<file path="src/rtl/midi_pkg.sv">
// Shared constants and state type for the MIDI serial transmitter.
// Default timing assumes an 8 MHz system clock and 31250 baud.
package midi_pkg;

    localparam int MIDI_CLKS_PER_BIT_8MHZ = 256;
    localparam int MIDI_FRAME_BITS        = 10;
    localparam logic MIDI_LINE_IDLE       = 1'b1;

    // Start and stop bits take two of the frame bits; the rest are data bits 0..7.
    localparam logic [2:0] MIDI_LAST_DATA_BIT = 3'(MIDI_FRAME_BITS - 3);

    typedef enum logic [1:0] {
        ST_IDLE,
        ST_START,
        ST_DATA,
        ST_STOP
    } midi_tx_state_t;

endpackage

</file>
<file path="src/rtl/midi_baud_gen.sv">
// Bit-period counter for the MIDI transmitter.
// Held at zero while cleared; strobes in the last and next-to-last cycle of each bit.
module midi_baud_gen #(
    parameter int CLKS_PER_BIT = 256
) (
    input  logic clk,
    input  logic nreset,
    input  logic clear,
    output logic bit_end,
    output logic bit_pre_end
);

    localparam int BW = $clog2(CLKS_PER_BIT);
    localparam logic [BW-1:0] LAST_CNT = BW'(CLKS_PER_BIT - 1);
    localparam logic [BW-1:0] PRE_CNT  = BW'(CLKS_PER_BIT - 2);

    logic [BW-1:0] bcnt;

    // Explicit wrap keeps bit periods exact for non-power-of-two divisors.
    always_ff @(posedge clk) begin
        if (!nreset || clear) begin
            bcnt <= '0;
        end else if (bcnt == LAST_CNT) begin
            bcnt <= '0;
        end else begin
            bcnt <= bcnt + BW'(1);
        end
    end

    assign bit_end     = (bcnt == LAST_CNT);
    assign bit_pre_end = (bcnt == PRE_CNT);

endmodule

</file>
<file path="src/rtl/midi_uart_tx.sv">
// MIDI 8N1 serial transmitter with a one-byte holding buffer.
// The buffer lets multi-byte messages go out with no idle gap between frames.
module midi_uart_tx
    import midi_pkg::*;
#(
    parameter int CLKS_PER_BIT = MIDI_CLKS_PER_BIT_8MHZ
) (
    input  logic       clk,
    input  logic       nreset,
    input  logic [7:0] tx_data,
    input  logic       tx_valid,
    output logic       tx_ready,
    output logic       midi_tx,
    output logic       busy,
    output logic       frame_done
);

    midi_tx_state_t state;
    logic [7:0]     sr;
    logic [7:0]     hbuf;
    logic           hfull;
    logic [2:0]     bidx;
    logic           bit_end;
    logic           bit_pre_end;
    logic           accept;
    logic           stop_end;
    logic           to_hbuf;

    midi_baud_gen #(
        .CLKS_PER_BIT(CLKS_PER_BIT)
    ) u_baud (
        .clk        (clk),
        .nreset     (nreset),
        .clear      (state == ST_IDLE),
        .bit_end    (bit_end),
        .bit_pre_end(bit_pre_end)
    );

    assign tx_ready = nreset & ~hfull;
    assign accept   = tx_valid & tx_ready;
    assign stop_end = (state == ST_STOP) & bit_end;
    // A byte accepted in the final stop cycle goes straight to the shifter instead.
    assign to_hbuf  = accept & (state != ST_IDLE) & ~stop_end;

    always_ff @(posedge clk) begin
        if (!nreset) begin
            state      <= ST_IDLE;
            midi_tx    <= MIDI_LINE_IDLE;
            sr         <= '0;
            hbuf       <= '0;
            hfull      <= 1'b0;
            bidx       <= '0;
            busy       <= 1'b0;
            frame_done <= 1'b0;
        end else begin
            frame_done <= 1'b0;
            case (state)
                ST_IDLE: begin
                    midi_tx <= MIDI_LINE_IDLE;
                    if (accept) begin
                        sr      <= tx_data;
                        midi_tx <= 1'b0;
                        busy    <= 1'b1;
                        state   <= ST_START;
                    end
                end
                ST_START: begin
                    if (bit_end) begin
                        bidx    <= '0;
                        midi_tx <= sr[0];
                        state   <= ST_DATA;
                    end
                end
                ST_DATA: begin
                    if (bit_end) begin
                        sr <= sr >> 1;
                        if (bidx == MIDI_LAST_DATA_BIT) begin
                            midi_tx <= MIDI_LINE_IDLE;
                            state   <= ST_STOP;
                        end else begin
                            bidx    <= bidx + 3'd1;
                            midi_tx <= sr[1];
                        end
                    end
                end
                ST_STOP: begin
                    if (bit_pre_end) begin
                        frame_done <= 1'b1;
                    end
                    if (bit_end) begin
                        if (hfull) begin
                            sr      <= hbuf;
                            hfull   <= 1'b0;
                            midi_tx <= 1'b0;
                            state   <= ST_START;
                        end else if (accept) begin
                            sr      <= tx_data;
                            midi_tx <= 1'b0;
                            state   <= ST_START;
                        end else begin
                            busy    <= 1'b0;
                            state   <= ST_IDLE;
                        end
                    end
                end
                default: begin
                    midi_tx <= MIDI_LINE_IDLE;
                    busy    <= 1'b0;
                    state   <= ST_IDLE;
                end
            endcase

            if (to_hbuf) begin
                hbuf  <= tx_data;
                hfull <= 1'b1;
            end
        end
    end

endmodule

</file>
<file path="config.mk">
export PLATFORM = asap7
export DESIGN_NAME = midi_uart_tx
export DESIGN_NICKNAME = d
export VERILOG_FILES = /design/src/rtl/midi_pkg.sv /design/src/rtl/midi_baud_gen.sv /design/src/rtl/midi_uart_tx.sv
export SDC_FILE = /design/constraint.sdc
export NUM_CORES = 1
export LEC_CHECK = 0
export BUFFER_PORTS_ARGS = -buffer_cell BUFx2_ASAP7_75t_R
export CAP_MARGIN = 10
export CORE_ASPECT_RATIO = 1.5
export CORE_MARGIN = 3
export CORE_UTILIZATION = 36
export CORNER = BC
export DETAILED_ROUTE_END_ITERATION = 12
export HOLD_SLACK_MARGIN = 5.0
export PLACE_DENSITY = 0.51
export SYNTH_ARGS = -nofsm -noshare
export SYNTH_HDL_FRONTEND = slang
export SYNTH_SLANG_ARGS = --single-unit
</file>
<file path="constraint.sdc">
# times in ps, capacitances in fF
create_clock -name clk -period 450 [get_ports clk]
set_input_delay 135 -clock clk [delete_from_list [all_inputs] [get_ports clk]]
set_output_delay 135 -clock clk [all_outputs]
set_load 2 [all_outputs]
</file>
==> summary.txt, run 1 <==
Run status
  – Outcome: completed

Layout
  – Proportion of layout cells with a drive suffix above 1: 0.337
  – Final #Nets: about 220
  – Sequential Area: about 9.6 sq um
  – Diodes inserted: 0
  – Area of the multi-input gates: ~14 sq um
  – Syn-to-layout area delta: 11.4%
  – Filler cell count: 376

Logic synthesis
  – Syn Inst Count: roughly 200
  – Area leader, netlist: DFFHQNx1
  – FF+latch count, synth: 33
  – Yosys top cell area share: 0.369
  – Cell area after synthesis: around 26 sq um
  – Avg Cell Area, Syn: 0.131 sq um
  – Yosys cell types: 30
  – Register area share after synthesis: 0.369
  – Syn Nets: 210
  – Top cells by area, synth: DFFHQNx1 (37%), OA211x2 (9.4%), OA31x2 (5.0%)
  – Syn. warnings: 1

Pwr
  – Maximum vdd ir drop: approximately 0.0017 V
  – Pleak: around 17 nW
  – PD cells: 10,400 nW/um^2

Floorplanning
  – Row count: 37
  – Io pins: 15
  – Initial Util: 0.377
  – Die Area: around 210 sq um
  – Die Y: between 15 and 20 um
  – Die width: between 10 and 15 um
  – Core ar.: about 70 sq um

Clock network
  – Cts-stage hold buffer count: 0
  – Max clock buf depth: 2
  – Root Driver: BUFx2
  – Post-CTS Setup Inserts: 0
  – TritonCTS clock tree: done
  – Worst-skew pair later-pin latency: 38 ps
  – Clock Sinks: 33
  – CTS clk-pin slew, worst paths: 22 ps
  – H-tree level count: 2
  – Post_cts resized: 0
  – Inserted Clock Buffers: 5

Timing
  – Hold WS: a little under 40 ps
  – Final worst slack: 99.9 ps
  – Fin. max-slew vios: 0
  – Total negative slack: 0 ps
  – Relative slew slack: 0.674
  – RSZ-0062 raised after global routing: no
  – Fin crit share: 0.778
  – Min Tclk post-route: 350 ps
  – Actual slew at the worst max-slew pin: roughly 100 ps
  – Final setup vio count: 0
  – Clk_skew: roughly 3.3 ps
  – Hold Violations, Final: 0
  – Fmax: about 2900 MHz

Global route
  – Grt total ovfl: 0
  – First-pass GRT wire length: a little under 900 um
  – Largest net degree at the start of global routing: 31
  – Vias in the first global route: between 1,500 and 2,000
  – GRT Total Usage: 0.0327

Worst setup path
  – Worst-path fanout max: 30
  – Reg2Reg Setup Slack: ~220 ps
  – Req. time, crit path: 315 ps
  – R2r worst-path depth: 4
  – Critical Path Source Type: primary input
  – Critical Path Sink Type: output port
  – Worst R2R Start: u_baud.bcnt[0]$_SDFF_PP0_
  – Critical path data arrival time: around 220 ps
  – Reg2reg end: hbuf[1]$_SDFFE_PN0P_
  – WS Path Type: in -> out

Route
  – DRC violation count after routing: 0
  – Final ANT Viol Nets: 0
  – Routed via count: between 1,500 and 2,000
  – Avg WL per Cell: roughly 2.0 um
  – Final wirelength: approximately 550 um
  – Vias/cell: approximately 6.5
  – Drt pass-1 iters: 4
  – Initial drt markers: between 40 and 50

Worst hold path
  – Worst Hold Path EP: bidx[2]$_SDFFE_PN0P_
  – Hold-critical path depth: 1
  – Hold crit path type: reg -> reg
  – HP Start: bidx[2]$_SDFFE_PN0P_

Job
  – Max-cap viol count: 0

Placed design
  – GP Congestion: about 0.54
  – Port bufs: 14
  – Post-place setup slack: 99.8 ps
  – Post-DP HPWL: 410 um
[report_power, final]
group	switching, mW	internal, mW
logic	0.0353	0.0370
clock network	0.0391	0.0477
registers	0.0146	0.129
[sequential cells by signal, indices dropped and copies added (netlist names)]
name / cells
bidx: 3
midi_tx: 1
busy: 1
sr: 8
u_baud.bcnt: 8
state: 2
hbuf: 8
frame_done: 1
hfull: 1
[logic make-up (layout without fill, tap and decap cells)]
logic type      count (synthesis)  count (layout)  share of synthesized area
buf+inv                        38              47                     0.0851
compound gates                 70              70                      0.323
xor+xnor                        3               3                     0.0185
simple gates                   55              55                      0.204
flops                          33              33                      0.369
[critical path, cell delays in order]
cell    delay, ps
BUFx2          36
AND2x2         25
BUFx2          15
[cell usage after synthesis]
library cell / n
OR3x4: 1
OR4x2: 2
NAND3x1: 2
AND2x2: 8
OR3x1: 5
OA21x2: 2
OR2x4: 1
AO221x1: 2
OR5x1: 1
BUFx3: 2
BUFx6f: 2
OR4x1: 2
DFFHQNx1: 33
AND3x1: 8
AND4x1: 5
XOR2x2: 3
OA211x2: 21
OR2x2: 2
OAI21x1: 8
AND2x4: 1
OA31x2: 6
OA22x2: 1
AO21x1: 14
INVx1: 25
BUFx2: 9
AOI21x1: 8
AND5x1: 1
AO32x1: 8
NAND2x1: 14
NOR2x1: 2
[routing by layer]
layer / vias up / routed length [um] / global-route usage
M7: - / 0 / 0
M1: 732 / - / -
M5: 0 / 31 / 0.0153
M3: 79 / 304 / 0.0730
M6: 0 / 0 / 0
M2: 1004 / 186 / 0.0577
M4: 24 / 32 / 0.0117
[through the flow]
stage	total power [mW]	area, sq um	utilization	cells
2_1_floorplan	0.211	26.1	-	199
3_3_place_gp	0.219	28.1	0.407	274
3_5_place_dp	0.221	28.1	0.407	274
4_1_cts	0.304	29.0	0.420	282
5_1_grt	0.312	29.0	0.420	282
6_report	0.303	29.0	0.420	282
[worst max path at each step]
stage | to | startpoint | slack [ps] | cells after the start
final | tx_ready | nreset | 100 | 3
after global routing | tx_ready | nreset | 97 | 3
after CTS | tx_ready | nreset | 99 | 3
after detailed placement | tx_ready | nreset | 100 | 3
after global placement | tx_ready | nreset | 100 | 3
after floorplan | tx_ready | nreset | 117 | 3
[cell type report]
class	count	area share
clock buffers	8	0.0312
inverters	25	0.0377
multi-input cells	128	0.490
flip-flops and latches	33	0.332
well taps	74	0.0744
repair buffers	14	0.0352
[layout by cell type (no fill, tap or decap)]
cell type	count
OA211x2	21
OA22x2	1
OR3x1	5
NOR2x1	2
AND2x4	1
AND2x2	8
NAND2x1	14
AND3x1	8
OR4x2	2
AND4x1	5
DFFHQNx1	33
OA21x2	2
OR2x4	1
OR2x2	2
OAI21x1	8
OR3x4	1
OR4x1	2
AO32x1	8
INVx1	25
AOI21x1	8
AO21x1	14
BUFx2	20
XOR2x2	3
AND5x1	1
OA31x2	6
OR5x1	1
NAND3x1	2
AO221x1	2
BUFx12	2
(Power assumes the default switching activity.)
==> run 2: changes to the inputs <==
Settings changed: PLACE_DENSITY 0.51 to 0.53.
Clock period 450 ps to 306 ps, I/O delays scaled along.
==> run 2 against run 1 <==
Net effect: clock skew increased by 1.0 ps; critical path depth unchanged; combinational power increased by 47%; core utilization increased by 0.25 points; power increased by 50%; routed wire length decreased by 1.4%; clock-buffer cell count decreased by 1; sequential share of layout area decreased by 0.20 points; via count decreased by 0.33%; critical path type unchanged.
==> summary.txt, run 2 (synthesized netlist as in run 1, its figures left out) <==
Layout
  – Finished Core Util: 0.423 (+0.00253)
  – Final #Nets: 219 (+0.46%)
  – Area of the multi-input gates: 14.2 sq um (unchanged)
  – Diodes inserted: 0 (unchanged)
  – Most common cell after layout, fill and taps aside: DFFHQNx1
  – Most frequent cells in the layout: DFFHQNx1 (33), INVx1 (25), OA211x2 (21), BUFx2 (19)
  – Proportion of layout cells with a drive suffix above 1: 0.340 (+0.00317)
  – Sequential Area: 9.62 sq um (unchanged)
  – Leading registers by flop count: hbuf x8, sr x8, u_baud.bcnt x8
  – Syn-to-layout area delta: 12.0%
  – Filler cell count: 350 (-6.9%)

Clock network
  – CTS clk-pin slew, worst paths: 24 ps (+2 ps)
  – Worst-skew pair later-pin latency: 39 ps (about the same)
  – H-tree level count: 2 (unchanged)
  – Root Driver: BUFx2
  – Max clock buf depth: 2 (unchanged)
  – TritonCTS clock tree: done
  – Post-CTS Setup Inserts: 0 (unchanged)
  – Clock Sinks: 33 (unchanged)
  – Cts-stage hold buffer count: 0 (unchanged)
  – Post_cts resized: 0 (unchanged)
  – Inserted Clock Buffers: 5 (unchanged)

Route
  – M4 wire length: 30 um (-6.3%)
  – Final ANT Viol Nets: 0 (unchanged)
  – Routed M2 length: 183 um (-1.6%)
  – Drt pass-1 iters: 4 (unchanged)
  – M3 WL: 296 um (-2.6%)
  – Initial drt markers: 77 (+67%)
  – DRC violation count after routing: 0 (unchanged)
  – Routed via count: 1,833 (-0.33%)
  – Vias/cell: 6.48 (-0.68%)
  – Final wirelength: 546 um (-1.4%)
  – Avg WL per Cell: 1.93 um (-1.8%)

Worst setup path
  – R2r worst-path depth: 4 (unchanged)
  – Reg2reg end: hbuf[6]$_SDFFE_PN0P_
  – Critical path data arrival time: 147 ps (-69 ps)
  – Critical Path Sink Type: output port
  – Critical Path Source Type: primary input
  – WS Path Type: in -> out
  – Worst-path fanout max: 12 (-60%)
  – Req. time, crit path: 214 ps (-101 ps)
  – Reg2Reg Setup Slack: 82 ps (-140 ps)
  – Worst R2R Start: u_baud.bcnt[0]$_SDFF_PP0_

Timing
  – RSZ-0062 raised after global routing: no
  – Fmax: approximately 4200 MHz
  – Fin. max-slew vios: 0 (unchanged)
  – Total negative slack: 0 ps (unchanged)
  – Min Tclk post-route: around 240 ps
  – Fin crit share: 0.779
  – Actual slew at the worst max-slew pin: 97.0 ps (-7.23 ps)
  – Relative slew slack: 0.697 (+0.0226)
  – Hold Violations, Final: 0 (unchanged)
  – Final setup vio count: 0 (unchanged)
  – Clk_skew: 4.33 ps (+0.997 ps)

Floorplanning
  – Die Area: 213 sq um (unchanged)
  – Die Y: 16.4 um (unchanged)
  – Core ar.: 69.1 sq um (unchanged)
  – Io pins: 15 (unchanged)
  – Row count: 37 (unchanged)
  – Initial Util: 0.377 (unchanged)
  – Die width: 12.9 um (unchanged)

Pwr
  – Maximum vdd ir drop: 0.00259 V (+48%)
  – Pleak: 17.0 nW (+0.94%)
  – PD cells: 15,500 nW/um^2 (+49%)

Worst hold path
  – Hold-critical path depth: 1 (unchanged)
  – Worst Hold Path EP: bidx[2]$_SDFFE_PN0P_
  – HP Start: bidx[2]$_SDFFE_PN0P_
  – Hold crit path type: reg -> reg

Global route
  – Grt total ovfl: 0 (unchanged)
  – Largest net degree at the start of global routing: 20 (-35%)
  – GRT Total Usage: 0.0316 (-0.00113)
  – M3 Resource Use GR: 0.0689 (-0.00410)
  – GRT Max-Usage Layer: M3
  – First-pass GRT wire length: 863 um (-2.5%)
  – GR Util M4: 0.0108 (-0.000944)
  – Vias in the first global route: 1,765 (-3.3%)
  – M2 Use GR: 0.0569 (-0.000789)

Placed design
  – GP Congestion: 0.547 (+0.44%)
  – Port bufs: 14 (unchanged)
  – Post-DP HPWL: 421 um (+2.6%)

Job
  – Max-cap viol count: 0 (unchanged)

Run status
  – Outcome: completed
==> run 2: cell count changes in the layout (fill, tap and decap cells not counted), sizes merged <==
cell / delta
INV: +1
==> run 2: where the power goes <==
part	internal (mW)	switching [mW]	total, mW
clock	0.0749	0.0603	0.135
sequential	0.190	0.0217	0.211
combinational	0.0546	0.0514	0.106
==> run 2: metal layers <==
metal,part of all wire,vias to the layer above
M1,-,734
M2,0.34,1003
M3,0.54,77
M4,0.055,19
M5,0.064,0
M6,0,0
M7,0,-
==> run 2: worst max path at each step <==
stage	startpoint	endpoint	depth (start not counted)
floorplan	nreset	tx_ready	3
global placement	nreset	hbuf[5]$_SDFFE_PN0P_	6
detailed placement	nreset	hbuf[2]$_SDFFE_PN0P_	6
CTS	nreset	tx_ready	3
global route	hfull$_SDFFE_PN0P_	tx_ready	2
finish	nreset	tx_ready	3
==> run 2: final cells by class <==
class | count | share of cell area
multi-input combinational | 128 | 0.487
sequential | 33 | 0.330
tap | 74 | 0.0739
timing repair buffer | 15 | 0.0380
inverter | 25 | 0.0375
clock buffer | 7 | 0.0315
clock inverter | 1 | 0.00250
==> run 2: through the flow <==
| stage | power, mW | setup WS, ps | area (sq um) | std cells | hold WS, ps |
|---|---|---|---|---|---|
| 5_1_grt | 0.466 | 63.1 | 29.2 | 283 | 41.6 |
| 3_5_place_dp | 0.324 | 58.9 | 28.2 | 275 | 39.3 |
| 2_1_floorplan | 0.310 | 59.9 | 26.1 | 199 | 37.0 |
| 6_report | 0.453 | 67.6 | 29.2 | 283 | 39.6 |
| 3_3_place_gp | 0.323 | 62.6 | 28.2 | 275 | 38.7 |
| 4_1_cts | 0.455 | 66.9 | 29.2 | 283 | 39.8 |
==> run 2: worst max-delay path, stage by stage <==
cell and delay (ps):
BUFx2 20, AND2x2 19, BUFx2 15
==> run 3: changes to the inputs <==
Settings changed: ABC_AREA from default to 1, PLACE_DENSITY 0.53 to 0.51.
Clock period 306 ps to 230 ps, I/O delays scaled along.
==> run 3 against run 2 <==
Net effect: clock skew decreased by 2.0 ps; clock power increased by 11%; core utilization increased by 0.28 points; non-clock buffer count increased by 11; critical endpoint unchanged.
==> summary.txt, run 3 <==
Logic synthesis
  – Avg Cell Area, Syn: 0.118 sq um (-10%)
  – Syn. warnings: 1 (unchanged)
  – FF+latch count, synth: 33 (unchanged)
  – Syn Nets: 279 (+33%)
  – Syn Inst Count: 268 (+35%)
  – Most frequent cells after synthesis: NOR2x1 (53), INVx1 (38), OAI21x1 (38), DFFHQNx1 (33), NAND2x1 (27)
  – Count leader, synth: NOR2x1
  – FFs w/ async S/R, synth: 0 (unchanged)
  – Top cells by area, synth: DFFHQNx1 (31%), NOR2x1 (15%), OAI21x1 (14%)
  – Yosys top cell area share: 0.305 (-0.0639)
  – Area leader, netlist: DFFHQNx1
  – Yosys cell types: 24 (-20%)
  – Cell area after synthesis: 31.5 sq um (+21%)
  – Register area share after synthesis: 0.305 (-0.0639)
  – Top FF cell, synth: DFFHQNx1

Layout
  – Diodes inserted: 0 (unchanged)
  – Filler cell count: 491 (+40%)
  – Syn-to-layout area delta: 13.8%
  – Area of the multi-input gates: 19.3 sq um (+36%)
  – Most common cell after layout, fill and taps aside: NOR2x1
  – Leading registers by flop count: hbuf x8, sr x8, u_baud.bcnt x8
  – Proportion of layout cells with a drive suffix above 1: 0.208 (-0.132)
  – Most frequent cells in the layout: NOR2x1 (53), INVx1 (38), OAI21x1 (38), DFFHQNx1 (33), NAND2x1 (27)
  – Post-layout instance area: 35.9 sq um (+23%)
  – Final #Nets: 303 (+38%)
  – Sequential Area: 9.62 sq um (unchanged)

Route
  – DRC violation count after routing: 0 (unchanged)
  – Routed via count: 2,074 (+13%)
  – Avg WL per Cell: 1.67 um (-14%)
  – Drt pass-1 iters: 2 (-2)
  – M3 WL: 323 um (+9.1%)
  – M4 wire length: 32 um (+6.7%)
  – Initial drt markers: 41 (-47%)
  – Final wirelength: 625 um (+14%)
  – Final ANT Viol Nets: 0 (unchanged)
  – Routed M2 length: 247 um (+35%)
  – Vias/cell: 5.53 (-15%)

Worst setup path
  – Worst-path fanout max: 9 (-3)
  – Critical Path Sink Type: output port
  – Slowest stage cell on the critical path: DFFHQNx1
  – Critical-path cell list: AND2x2 -> BUFx2
  – Req. time, crit path: 161 ps (-53 ps)
  – Critical path data arrival time: 154 ps (+7 ps)
  – CP max stage delay: 64 ps (+44 ps)
  – Critical Path Source Type: flop
  – Reg2Reg Setup Slack: 38 ps (-44 ps)
  – WS Path Type: reg -> out

Pwr
  – Pleak: 20.3 nW (+20%)
  – PD cells: 24,300 nW/um^2 (+57%)
  – Maximum vdd ir drop: 0.00492 V (+90%)

Timing
  – Final setup vio count: 0 (unchanged)
  – Total negative slack: 0 ps (unchanged)
  – Clk_skew: 2.31 ps (-2.02 ps)
  – Actual slew at the worst max-slew pin: 91.7 ps (-5.32 ps)
  – Min Tclk post-route: roughly 220 ps
  – Relative slew slack: 0.713 (+0.0166)
  – Hold Violations, Final: 0 (unchanged)
  – Fin. max-slew vios: 0 (unchanged)
  – Fin crit share: 0.969
  – Fmax: roughly 4500 MHz
  – RSZ-0062 raised after global routing: no

Floorplanning
  – Io pins: 15 (unchanged)
  – Row count: 41 (+11%)
  – Initial Util: 0.374 (-0.00351)
  – Die width: 13.6 um (+5.3%)
  – Die Area: 238 sq um (+12%)
  – Core ar.: 84.3 sq um (+22%)
  – Die Y: 17.5 um (+6.3%)

Worst hold path
  – Hold crit path type: reg -> reg

Placed design
  – GP Congestion: 0.524 (-4.1%)
  – Port bufs: 14 (unchanged)
  – DP Area: 35.1 sq um (+24%)
  – Post-DP HPWL: 471 um (+12%)

Global route
  – Grt total ovfl: 0 (unchanged)
  – Largest net degree at the start of global routing: 17 (-15%)
  – Vias in the first global route: 2,128 (+21%)
  – First-pass GRT wire length: 1010 um (+17%)
  – GRT Total Usage: 0.0337 (+0.00216)

Clock network
  – Worst-skew pair later-pin latency: 42 ps (+2 ps)
  – Post_cts resized: 0 (unchanged)
  – TritonCTS clock tree: done
  – Max clock buf depth: 2 (unchanged)
  – H-tree level count: 2 (unchanged)
  – Inserted Clock Buffers: 5 (unchanged)
  – Clock Sinks: 33 (unchanged)
  – CTS clk-pin slew, worst paths: 16 ps (-8 ps)
  – Cts-stage hold buffer count: 0 (unchanged)
  – Root Driver: BUFx4
  – Post-CTS Setup Inserts: 0 (unchanged)

Run status
  – Outcome: completed

Job
  – Max-cap viol count: 0 (unchanged)
run 3: cell count changes after synthesis, sizes merged, moves of 4 or more:
cell,delta
AO21,-12
NAND2,+17
AOI21,+10
OAI21,+30
AO32,-8
OA31,-6
OR3,-6
AND2,+9
NAND3,+6
NOR2,+53
BUF,-4
INV,+14
OA211,-21
run 3: metrics by stage:
| step | utilization | instances | power (mW) | hold WS (ps) | setup WS (ps) |
|---|---|---|---|---|---|
| 3_5_place_dp | 0.416 | 367 | 0.733 | 36.5 | 18.8 |
| 3_3_place_gp | 0.416 | 367 | 0.732 | 36.5 | 20.2 |
| 5_1_grt | 0.426 | 375 | 0.906 | 37.8 | 0.970 |
| 4_1_cts | 0.426 | 375 | 0.880 | 36.7 | 5.19 |
| 2_1_floorplan | - | 268 | 0.690 | 35.1 | 20.7 |
| 6_report | 0.426 | 375 | 0.872 | 36.3 | 7.18 |
run 3: worst paths after layout:
check                            start              endpoint  depth (start not counted)
setup / recovery    hfull$_SDFFE_PN0P_              tx_ready                          2
hold / removal    bidx[2]$_SDFFE_PN0P_  bidx[2]$_SDFFE_PN0P_                          1
setup reg to reg    hfull$_SDFFE_PN0P_    sr[0]$_SDFFE_PN0P_                          6
hold reg to reg   bidx[2]$_SDFFE_PN0P_  bidx[2]$_SDFFE_PN0P_                          1
run 3: critical path: cells and delay by family (launching register included):
kind                   cells  cell delay (ps)
buffers and inverters      1               17
AND/OR/NAND/NOR            1               30
flip-flops                 1               64
run 3: where the power goes:
| part | internal [mW] | switching [mW] | leakage, nW |
|---|---|---|---|
| sequential | 0.281 | 0.0403 | 5.37 |
| clock | 0.0703 | 0.0800 | 0.560 |
| combinational | 0.150 | 0.250 | 14.4 |
| total | 0.501 | 0.370 | 20.3 |
run 3: cell families (layout without fill, tap and decap cells):
| family | count (synthesis) | count (layout) | synth area share |
|---|---|---|---|
| AO/OA/AOI/OAI | 62 | 62 | 0.232 |
| buffers and inverters | 48 | 73 | 0.0824 |
| flip-flops | 33 | 33 | 0.305 |
| AND/OR/NAND/NOR | 125 | 125 | 0.380 |
run 3: cell type report:
class / count / share of cell area
multi-input combinational: 187 / 0.538
sequential: 33 / 0.268
inverter: 39 / 0.0480
clock inverter: 1 / 0.00203
tap: 82 / 0.0667
timing repair buffer: 26 / 0.0577
clock buffer: 7 / 0.0195
run 3: routing by layer:
| metal | vias up | track usage | share of wire |
|---|---|---|---|
| M1 | 891 | - | - |
| M2 | 1128 | 0.0645 | 0.40 |
| M3 | 39 | 0.0715 | 0.52 |
| M4 | 16 | 0.0142 | 0.051 |
| M5 | 0 | 0.0129 | 0.034 |
| M6 | 0 | 0 | 0 |
| M7 | - | 0 | 0 |
